**src/rtl/vga_timing_gen.sv**
```systemverilog
// vga_timing_gen
// Parametrised VGA raster timing generator. Free-running h/v counters give
// a request coordinate; sync/de/strobe bits derived from that coordinate
// are delayed PIPE cycles so that a pipelined pixel source can return the
// colour in time. Narrow input colour is widened by MSB replication.
//
// Ports:
//   vgaclk            pixel clock
//   rst               synchronous active-high reset
//   in_r/in_g/in_b    colour for the pixel requested PIPE-1 cycles earlier
//   pattern_en        select built-in colour-bar pattern (macro build only)
//   req_x/req_y       request coordinate (raw counters)
//   req_valid         request coordinate lies in the active area
//   hsync/vsync/de    delayed timing outputs
//   frame_start       one-cycle pulse at output pixel (0,0)
//   line_start        one-cycle pulse at output pixel x=0 of every line
//   red/green/blue    output colour, zero outside active video
//
// Build option: define VGA_TIMING_TEST_PATTERN_EN to include the 8-bar
// test pattern; otherwise pattern_en is ignored.
module vga_timing_gen #(
  parameter int   H_ACTIVE = 640,
  parameter int   H_FP     = 16,
  parameter int   H_SYNC   = 96,
  parameter int   H_BP     = 48,
  parameter int   V_ACTIVE = 480,
  parameter int   V_FP     = 10,
  parameter int   V_SYNC   = 2,
  parameter int   V_BP     = 33,
  parameter logic HS_POL   = 1'b0,
  parameter logic VS_POL   = 1'b0,
  parameter int   CNT_W    = 10,
  parameter int   IN_R     = 3,
  parameter int   IN_G     = 3,
  parameter int   IN_B     = 2,
  parameter int   OUT_W    = 4,
  parameter int   PIPE     = 2
) (
  input  logic             vgaclk,
  input  logic             rst,
  input  logic [IN_R-1:0]  in_r,
  input  logic [IN_G-1:0]  in_g,
  input  logic [IN_B-1:0]  in_b,
  input  logic             pattern_en,
  output logic [CNT_W-1:0] req_x,
  output logic [CNT_W-1:0] req_y,
  output logic             req_valid,
  output logic             hsync,
  output logic             vsync,
  output logic             de,
  output logic             frame_start,
  output logic             line_start,
  output logic [OUT_W-1:0] red,
  output logic [OUT_W-1:0] green,
  output logic [OUT_W-1:0] blue
);

  localparam int H_TOT = H_ACTIVE + H_FP + H_SYNC + H_BP;
  localparam int V_TOT = V_ACTIVE + V_FP + V_SYNC + V_BP;
  localparam int CW1   = CNT_W + 1;

  // Boundaries are held one bit wider than the counters: the sync end can
  // equal the total length, which may not fit in CNT_W bits.
  localparam logic [CNT_W-1:0] H_LAST   = CNT_W'(H_TOT - 1);
  localparam logic [CNT_W-1:0] V_LAST   = CNT_W'(V_TOT - 1);
  localparam logic [CNT_W:0]   H_ACT_X  = CW1'(H_ACTIVE);
  localparam logic [CNT_W:0]   HS_BEG_X = CW1'(H_ACTIVE + H_FP);
  localparam logic [CNT_W:0]   HS_END_X = CW1'(H_ACTIVE + H_FP + H_SYNC);
  localparam logic [CNT_W:0]   V_ACT_X  = CW1'(V_ACTIVE);
  localparam logic [CNT_W:0]   VS_BEG_X = CW1'(V_ACTIVE + V_FP);
  localparam logic [CNT_W:0]   VS_END_X = CW1'(V_ACTIVE + V_FP + V_SYNC);

  generate
    if ((64'd1 << CNT_W) < 64'(H_TOT) || (64'd1 << CNT_W) < 64'(V_TOT)) begin : g_err_cnt
      $error("vga_timing_gen: CNT_W too small for line/frame length");
    end
    if (PIPE < 1 || PIPE > 8) begin : g_err_pipe
      $error("vga_timing_gen: PIPE must be within 1..8");
    end
    if (IN_R < 1 || IN_R > OUT_W || IN_G < 1 || IN_G > OUT_W ||
        IN_B < 1 || IN_B > OUT_W) begin : g_err_width
      $error("vga_timing_gen: input colour widths must be within 1..OUT_W");
    end
  endgenerate

  typedef struct packed {
    logic hs;
    logic vs;
    logic de;
    logic fs;
    logic ls;
  } ctl_t;

  localparam ctl_t CTL_IDLE = '{hs: ~HS_POL, vs: ~VS_POL, de: 1'b0, fs: 1'b0, ls: 1'b0};

  // ---------------- raster counters ----------------
  logic [CNT_W-1:0] hc_q, hc_d;
  logic [CNT_W-1:0] vc_q, vc_d;

  always_comb begin
    hc_d = hc_q;
    vc_d = vc_q;
    if (rst) begin
      hc_d = '0;
      vc_d = '0;
    end else if (hc_q == H_LAST) begin
      hc_d = '0;
      vc_d = (vc_q == V_LAST) ? '0 : vc_q + CNT_W'(1);
    end else begin
      hc_d = hc_q + CNT_W'(1);
    end
  end

  always_ff @(posedge vgaclk) begin
    hc_q <= hc_d;
    vc_q <= vc_d;
  end

  // ---------------- timing decode at request time ----------------
  logic [CNT_W:0] hc_x, vc_x;
  logic           h_act, v_act;
  ctl_t           ctl_src;

  assign hc_x  = {1'b0, hc_q};
  assign vc_x  = {1'b0, vc_q};
  assign h_act = hc_x < H_ACT_X;
  assign v_act = vc_x < V_ACT_X;

  always_comb begin
    ctl_src.hs = (hc_x >= HS_BEG_X && hc_x < HS_END_X) ? HS_POL : ~HS_POL;
    ctl_src.vs = (vc_x >= VS_BEG_X && vc_x < VS_END_X) ? VS_POL : ~VS_POL;
    ctl_src.de = h_act && v_act;
    ctl_src.fs = (hc_q == '0) && (vc_q == '0);
    ctl_src.ls = (hc_q == '0);
  end

  assign req_x     = hc_q;
  assign req_y     = vc_q;
  assign req_valid = h_act && v_act;

  // ---------------- control delay line ----------------
  // Stage PIPE-1 is the output register; ctl_d[PIPE-1] is what enters it,
  // which also decides whether the colour sampled on that edge is gated.
  ctl_t ctl_q [PIPE];
  ctl_t ctl_d [PIPE];

  always_comb begin
    ctl_d[0] = rst ? CTL_IDLE : ctl_src;
    for (int i = 1; i < PIPE; i++) begin
      ctl_d[i] = rst ? CTL_IDLE : ctl_q[i-1];
    end
  end

  always_ff @(posedge vgaclk) begin
    for (int i = 0; i < PIPE; i++) begin
      ctl_q[i] <= ctl_d[i];
    end
  end

  assign hsync       = ctl_q[PIPE-1].hs;
  assign vsync       = ctl_q[PIPE-1].vs;
  assign de          = ctl_q[PIPE-1].de;
  assign frame_start = ctl_q[PIPE-1].fs;
  assign line_start  = ctl_q[PIPE-1].ls;

  // ---------------- colour widening ----------------
  // Output bit k (from the MSB) takes input bit (k mod W) from the MSB, so
  // the input pattern repeats until the output width is filled.
  logic [OUT_W-1:0] red_exp, green_exp, blue_exp;

  generate
    for (genvar gi = 0; gi < OUT_W; gi++) begin : g_exp
      assign red_exp[OUT_W-1-gi]   = in_r[IN_R-1-(gi % IN_R)];
      assign green_exp[OUT_W-1-gi] = in_g[IN_G-1-(gi % IN_G)];
      assign blue_exp[OUT_W-1-gi]  = in_b[IN_B-1-(gi % IN_B)];
    end
  endgenerate

  logic [OUT_W-1:0] red_src, green_src, blue_src;

`ifdef VGA_TIMING_TEST_PATTERN_EN
  localparam logic [CNT_W-1:0] BAR_W = CNT_W'((H_ACTIVE >= 8) ? H_ACTIVE / 8 : 1);

  // x of the pixel whose control bits are entering the output stage.
  logic [CNT_W-1:0] x_late;
  logic [CNT_W-1:0] bar_idx;
  logic             unused_bar_hi;

  generate
    if (PIPE == 1) begin : g_xdly_none
      assign x_late = hc_q;
    end else begin : g_xdly
      logic [CNT_W-1:0] x_q [PIPE-1];
      logic [CNT_W-1:0] x_d [PIPE-1];

      always_comb begin
        x_d[0] = rst ? '0 : hc_q;
        for (int i = 1; i < PIPE - 1; i++) begin
          x_d[i] = rst ? '0 : x_q[i-1];
        end
      end

      always_ff @(posedge vgaclk) begin
        for (int i = 0; i < PIPE - 1; i++) begin
          x_q[i] <= x_d[i];
        end
      end

      assign x_late = x_q[PIPE-2];
    end
  endgenerate

  assign bar_idx       = x_late / BAR_W;
  assign unused_bar_hi = ^(bar_idx >> 3);

  assign red_src   = pattern_en ? {OUT_W{bar_idx[2]}} : red_exp;
  assign green_src = pattern_en ? {OUT_W{bar_idx[1]}} : green_exp;
  assign blue_src  = pattern_en ? {OUT_W{bar_idx[0]}} : blue_exp;
`else
  logic unused_pattern_en;
  assign unused_pattern_en = pattern_en;

  assign red_src   = red_exp;
  assign green_src = green_exp;
  assign blue_src  = blue_exp;
`endif

  // ---------------- colour output register ----------------
  logic [OUT_W-1:0] red_q, red_d;
  logic [OUT_W-1:0] green_q, green_d;
  logic [OUT_W-1:0] blue_q, blue_d;

  always_comb begin
    red_d   = '0;
    green_d = '0;
    blue_d  = '0;
    if (!rst && ctl_d[PIPE-1].de) begin
      red_d   = red_src;
      green_d = green_src;
      blue_d  = blue_src;
    end
  end

  always_ff @(posedge vgaclk) begin
    red_q   <= red_d;
    green_q <= green_d;
    blue_q  <= blue_d;
  end

  assign red   = red_q;
  assign green = green_q;
  assign blue  = blue_q;

endmodule
```
**config.mk**
```make
export PLATFORM = asap7
export DESIGN_NAME = vga_timing_gen
export DESIGN_NICKNAME = d
export VERILOG_FILES = /design/src/rtl/vga_timing_gen.sv
export SDC_FILE = /design/constraint.sdc
export NUM_CORES = 1
export LEC_CHECK = 0
export BUFFER_PORTS_ARGS = -buffer_cell BUFx2_ASAP7_75t_R
export CAP_MARGIN = 20
export CORE_UTILIZATION = 40
export CORNER = TC
export CTS_BUF_LIST = BUFx4_ASAP7_75t_R
export DETAILED_ROUTE_END_ITERATION = 6
export PLACE_DENSITY = 0.66
export SLEW_MARGIN = 25
export SYNTH_ARGS = -nofsm -noshare
export SYNTH_HDL_FRONTEND = slang
export SYNTH_SLANG_ARGS = --single-unit
```
**constraint.sdc**
```tcl
# times in ps, capacitances in fF
create_clock -name vgaclk -period 330 [get_ports vgaclk]
set_input_delay 33 -clock vgaclk [delete_from_list [all_inputs] [get_ports vgaclk]]
set_output_delay 33 -clock vgaclk [all_outputs]
set_load 1 [all_outputs]
```
==> flow_metrics.tcl, run 1 <==
set metrics [dict create \
    status "complete, no violations" \
    grt_pass1_wl_um 662 \
    syn_inst 179 \
    relSlewSlack_pct 75.6 \
    cp-end-kind "flip-flop" \
    synthTopCellsByArea "DFFHQNx1 47%, AND3x1 6.7%, INVx1 6.3%, AND2x2 5.2%, OR4x1 3.9%" \
    synth_top_area_cell "DFFHQNx1" \
    synth_cell_types 30 \
    path_class "flip-flop to flip-flop" \
    cp_max_fo 10 \
    path_clk_slew_ps 23 \
    grt_pass1_vias 1549 \
    drc 0 \
    avgViaCountPerCell 5.72 \
    syn-cell-area_um2 23.6 \
    cp-start-kind "flip-flop" \
    insertion_delay_ps 56 \
    post_drt_wl_per_cell_um 1.41 \
    period_needed_ps 283 \
    antennaDiodeCount 0 \
    place_area_um2 28.2 \
    ys_warn_count 1 \
    cts.sinks 38 \
    cts_tree "built" \
    drive_above_1_share_pct 41.8 \
    hold_viol_final 0 \
    synthArstFlopShare_pct 0 \
    finalCritPeriodShare_pct 85.8 \
    max_clock_freq_ghz 3.53 \
    dr.pass1.iters 2 \
    worst_clock_skew_ps 3.63 \
    maxCapViolations 0 \
    ios 49 \
    core_um2 57.6 \
    track_usage_pct 5.59 \
    required_ps 373 \
    synth_top_area_share_pct 47.0 \
    grt_max_degree 19 \
    r2r_slack_ps 47 \
    setup_tns_ps 0 \
    io_buffers 47 \
    vias 1675 \
    grt.overflow.total 0 \
    die_x_um 9.67 \
    worstMarginPinSlew_ps 78.2 \
    ys.flop_type "DFFHQNx1" \
    yosysSeqAreaShare_pct 47.0 \
    die_y_um 9.67 \
    final_cell_mix "55 x BUFx2, 38 x DFFHQNx1, 34 x INVx1, 18 x AND3x1, 14 x AND2x2" \
    final_area_um2 29.5 \
    clockRootBuffer "BUFx4" \
    h-tree-depth 2 \
    arrival_ps 326 \
    syn_to_final_growth_pct 25.3 \
    gp_congestion 0.492 \
    synth.avg_cell_area_um2 0.132 \
    cts_buffers 5 \
    synthesis.nets 190 \
    cts_buffer_depth 2 \
    drt_iter0_drc 46 \
    final_common_cell "BUFx2" \
    drv_slew 0 \
    p_leak_nw 27.6 \
    setup_viol 0 \
    ys_ff_latch 38 \
    num_rows 28 \
    wl_um 412 \
    power_density_mw_per_mm2 8210 \
    vdd_drop_max_mv 2.11 \
    hpwlAfterDp_um 306 \
    die-area_um2 93.6 \
    nFillCells 295 \
    start_util_pct 40.9 \
    ant_nets 0 \
    holdWs_ps 3.48 \
    layout.nets 247 \
    hp-class "input port to flip-flop" \
    rsz0062_at_grt "false" \
]
worst paths after layout:
path / start / endpoint / cells after the start
setup / recovery: req_x[3]$_SDFF_PP0_ / req_y[3]$_SDFFE_PP0P_ / 4
hold / removal: rst / ctl_q[0][6]$_SDFF_PP0_ / 2
setup reg to reg: req_x[3]$_SDFF_PP0_ / req_y[3]$_SDFFE_PP0P_ / 4
hold reg to reg: ctl_q[0][4]$_SDFF_PP1_ / ctl_q[0][9]$_SDFF_PP1_ / 1
metal layers:
metal | vias up | part of all wire, % | global-route usage (%) | routed length, um
M1 | 696 | - | - | -
M2 | 868 | 40 | 11.8 | 165
M3 | 92 | 42 | 10.1 | 175
M4 | 19 | 14 | 3.92 | 56
M5 | 0 | 3.4 | 1.69 | 14
M6 | 0 | 0 | 0 | 0
M7 | - | 0 | 0 | 0
repair_timing:
action                                 CTS  global route
resized for setup                        0             0
setup buffers                            0             0
hold buffers                             8             0
endpoints found under the hold margin    8             0
setup endpoints to repair                0             0
report_power, final:
group | internal (mW) | switching, mW
combinational | 0.0131 | 0.0107
clock | 0.0307 | 0.0456
sequential | 0.140 | 0.00196
layout make-up:
type	count	area [um^2]	share of cell area [%]
multi-input combinational	96	10.1	34.2
clock inverter	3	0.204	0.691
inverter	35	1.55	5.23
tap	56	1.63	5.53
sequential	38	11.1	37.5
timing repair buffer	60	4.45	15.1
clock buffer	5	0.510	1.73
cells in the mapped netlist (2+ instances only):
cell / number
AND2x2: 14
AND3x1: 18
AND4x1: 4
AO21x1: 4
BUFx2: 7
BUFx3: 2
DFFHQNx1: 38
INVx1: 34
NAND2x1: 6
NAND3x1: 3
NOR2x1: 3
NOR3x1: 2
OAI21x1: 4
OR2x2: 4
OR3x1: 7
OR4x1: 9
OR5x1: 3
OR5x2: 2
XNOR2x2: 4
flip-flops by register name, indices dropped and copies added, names as in the netlist:
signal,cells
red,3
blue,2
ctl_q,10
req_y,10
green,3
req_x,10
logic make-up (layout without fill, tap and decap cells):
kind of cell    count (synthesis)  count (layout)  share of synthesized area, %
buf+inv                        45             103                          10.1
compound gates                 11              11                          5.14
flops                          38              38                          47.0
simple gates                   79              79                          33.6
xor+xnor                        6               6                          4.15
worst max-delay path, stage by stage, from the launching register on:
cell and delay (ps):
DFFHQNx1 68, OR5x1 83, OR3x2 59, OR4x1 44, NAND3x1 16
through the flow:
step	util [%]	worst slack, ps	power [mW]	instances
after global placement	49.0	46.3	0.170	277
after detailed placement	49.0	45.6	0.170	277
final	51.3	46.8	0.242	293
after floorplan	-	66.8	0.163	179
after CTS	51.3	47.8	0.244	293
after global routing	51.3	39.6	0.249	293
Power figures use the tool's default switching activity.
==> inputs of run 2 (changes only) <==
--- a/config.mk
+++ b/config.mk
@@ -9,7 +9,7 @@
 export CAP_MARGIN = 20
 export CORE_UTILIZATION = 40
 export CORNER = TC
-export CTS_BUF_LIST = BUFx4_ASAP7_75t_R
+export CTS_BUF_LIST = BUFx2_ASAP7_75t_R
 export DETAILED_ROUTE_END_ITERATION = 6
 export PLACE_DENSITY = 0.66
 export SLEW_MARGIN = 25
==> run 2 against run 1 <==
  * Maximum frequency decreased by 2.0%
  * Die area did not move
  * Power down 5.1%
  * Clock skew increased by 1.4 ps
==> flow_metrics.tcl, run 2 (synthesized netlist as in run 1, its figures left out) <==
set metrics [dict create \
    path_class "flip-flop to flip-flop" \
    power_density_mw_per_mm2 7840 \
    drive_above_1_share_pct 41.8 \
    reg2reg_from "req_x[3]$_SDFF_PP0_" \
    finalCritPeriodShare_pct 87.5 \
    cp_max_fo 10 \
    relSlewSlack_pct 75.2 \
    die_y_um 9.67 \
    clockRootBuffer "BUFx2" \
    cts_buffer_depth 2 \
    num_rows 28 \
    worstMarginPinSlew_ps 79.2 \
    die_x_um 9.67 \
    r2r_end "req_y[3]$_SDFFE_PP0P_" \
    cp-end-kind "flip-flop" \
    worst_clock_skew_ps 5.01 \
    setup_tns_ps 0 \
    start_util_pct 40.9 \
    grt_max_degree 19 \
    cp-start-kind "flip-flop" \
    drc 0 \
    grt_pass1_vias 1561 \
    hold_viol_final 0 \
    layout.nets 247 \
    wl_m3_um 175 \
    hold_end "req_y[2]$_SDFFE_PP0P_" \
    maxCapViolations 0 \
    cts.sinks 38 \
    io_buffers 47 \
    rsz0062_at_grt "false" \
    final_common_cell "BUFx2" \
    dr.pass1.iters 2 \
    hold_depth 2 \
    core_um2 57.6 \
    hp-class "input port to flip-flop" \
    p_leak_nw 27.4 \
    post_drt_wl_per_cell_um 1.40 \
    insertion_delay_ps 53 \
    track_usage_pct 5.53 \
    antennaDiodeCount 0 \
    setup_viol 0 \
    nFillCells 300 \
    required_ps 369 \
    status "complete, no violations" \
    holdWs_ps 3.02 \
    r2r_slack_ps 41 \
    die-area_um2 93.6 \
    grt_pass1_wl_um 660 \
    grt.overflow.total 0 \
    max_clock_freq_ghz 3.46 \
    gp_congestion 0.492 \
    drv_slew 0 \
    wl_um 410 \
    m2_length_um 166 \
    m4_wirelength_um 54 \
    vdd_drop_max_mv 2.14 \
    avgViaCountPerCell 5.70 \
    hpwlAfterDp_um 306 \
    final_cell_mix "60 x BUFx2, 38 x DFFHQNx1, 34 x INVx1, 18 x AND3x1, 14 x AND2x2" \
    h-tree-depth 2 \
    cts_tree "built" \
    ios 49 \
    arrival_ps 328 \
    cts_buffers 5 \
    reg2reg_depth 4 \
    period_needed_ps 289 \
    syn_to_final_growth_pct 24.7 \
    drt_iter0_drc 48 \
    ant_nets 0 \
    hp-start "rst" \
    vias 1671 \
    ctsResizeCount 0 \
    path_clk_slew_ps 36 \
]
## run 2: cell types whose count changed in the layout (fill, tap and decap cells not counted)
cell / change
BUFx4: -5
BUFx2: +5
## run 2: per-layer routing
metal  track usage, %  vias to the layer above  share of wire, %
M1                  -                      696                 -
M2               11.8                      869                40
M3               10.1                       88                43
M4               3.38                       18                13
M5               1.97                        0               3.4
M6                  0                        0                 0
M7                  0                        -                 0
## run 2: layout make-up
type | count | area (um^2) | area share [%]
inverter | 35 | 1.55 | 5.26
sequential | 38 | 11.1 | 37.7
multi-input combinational | 96 | 10.1 | 34.4
timing repair buffer | 60 | 4.45 | 15.1
clock inverter | 3 | 0.204 | 0.695
clock buffer | 5 | 0.365 | 1.24
tap | 56 | 1.63 | 5.56
## run 2: repair_timing
action,in CTS,in global routing
setup buffers,0,0
hold buffers,8,0
endpoints found under the setup margin,0,0
hold endpoints to repair,8,0
## run 2: how the worst max path moves through the flow
stage,start,end,slack (ps),cells after the start
global route,req_x[3]$_SDFF_PP0_,req_y[3]$_SDFFE_PP0P_,33,4
CTS,req_x[3]$_SDFF_PP0_,req_y[3]$_SDFFE_PP0P_,42,4
floorplan,req_x[4]$_SDFF_PP0_,req_y[3]$_SDFFE_PP0P_,67,5
global placement,req_x[3]$_SDFF_PP0_,req_y[3]$_SDFFE_PP0P_,46,4
detailed placement,req_x[3]$_SDFF_PP0_,req_y[3]$_SDFFE_PP0P_,46,4
finish,req_x[3]$_SDFF_PP0_,req_y[3]$_SDFFE_PP0P_,41,4
## run 2: worst max-delay path: stages, from the launching register on
cell	delay, ps
DFFHQNx1	72
OR5x1	83
OR3x2	59
OR4x1	44
NAND3x1	16
## run 2: through the flow
| stage | worst slack, ps | cells | power [mW] | utilization, % | area, um^2 |
|---|---|---|---|---|---|
| floorplan | 66.8 | 179 | 0.163 | - | 23.6 |
| global placement | 46.3 | 277 | 0.170 | 49.0 | 28.2 |
| detailed placement | 45.6 | 277 | 0.170 | 49.0 | 28.2 |
| CTS | 41.7 | 293 | 0.232 | 51.0 | 29.4 |
| global route | 32.9 | 293 | 0.236 | 51.0 | 29.4 |
| finish | 41.1 | 293 | 0.230 | 51.0 | 29.4 |
## run 2: power by group
part	leakage, nW	switching [mW]	internal (mW)	total [mW]
Clock	0.546	0.0456	0.0188	0.0644
Sequential	8.40	0.00192	0.140	0.142
Combinational	18.4	0.0107	0.0131	0.0238
Total	27.4	0.0582	0.172	0.230
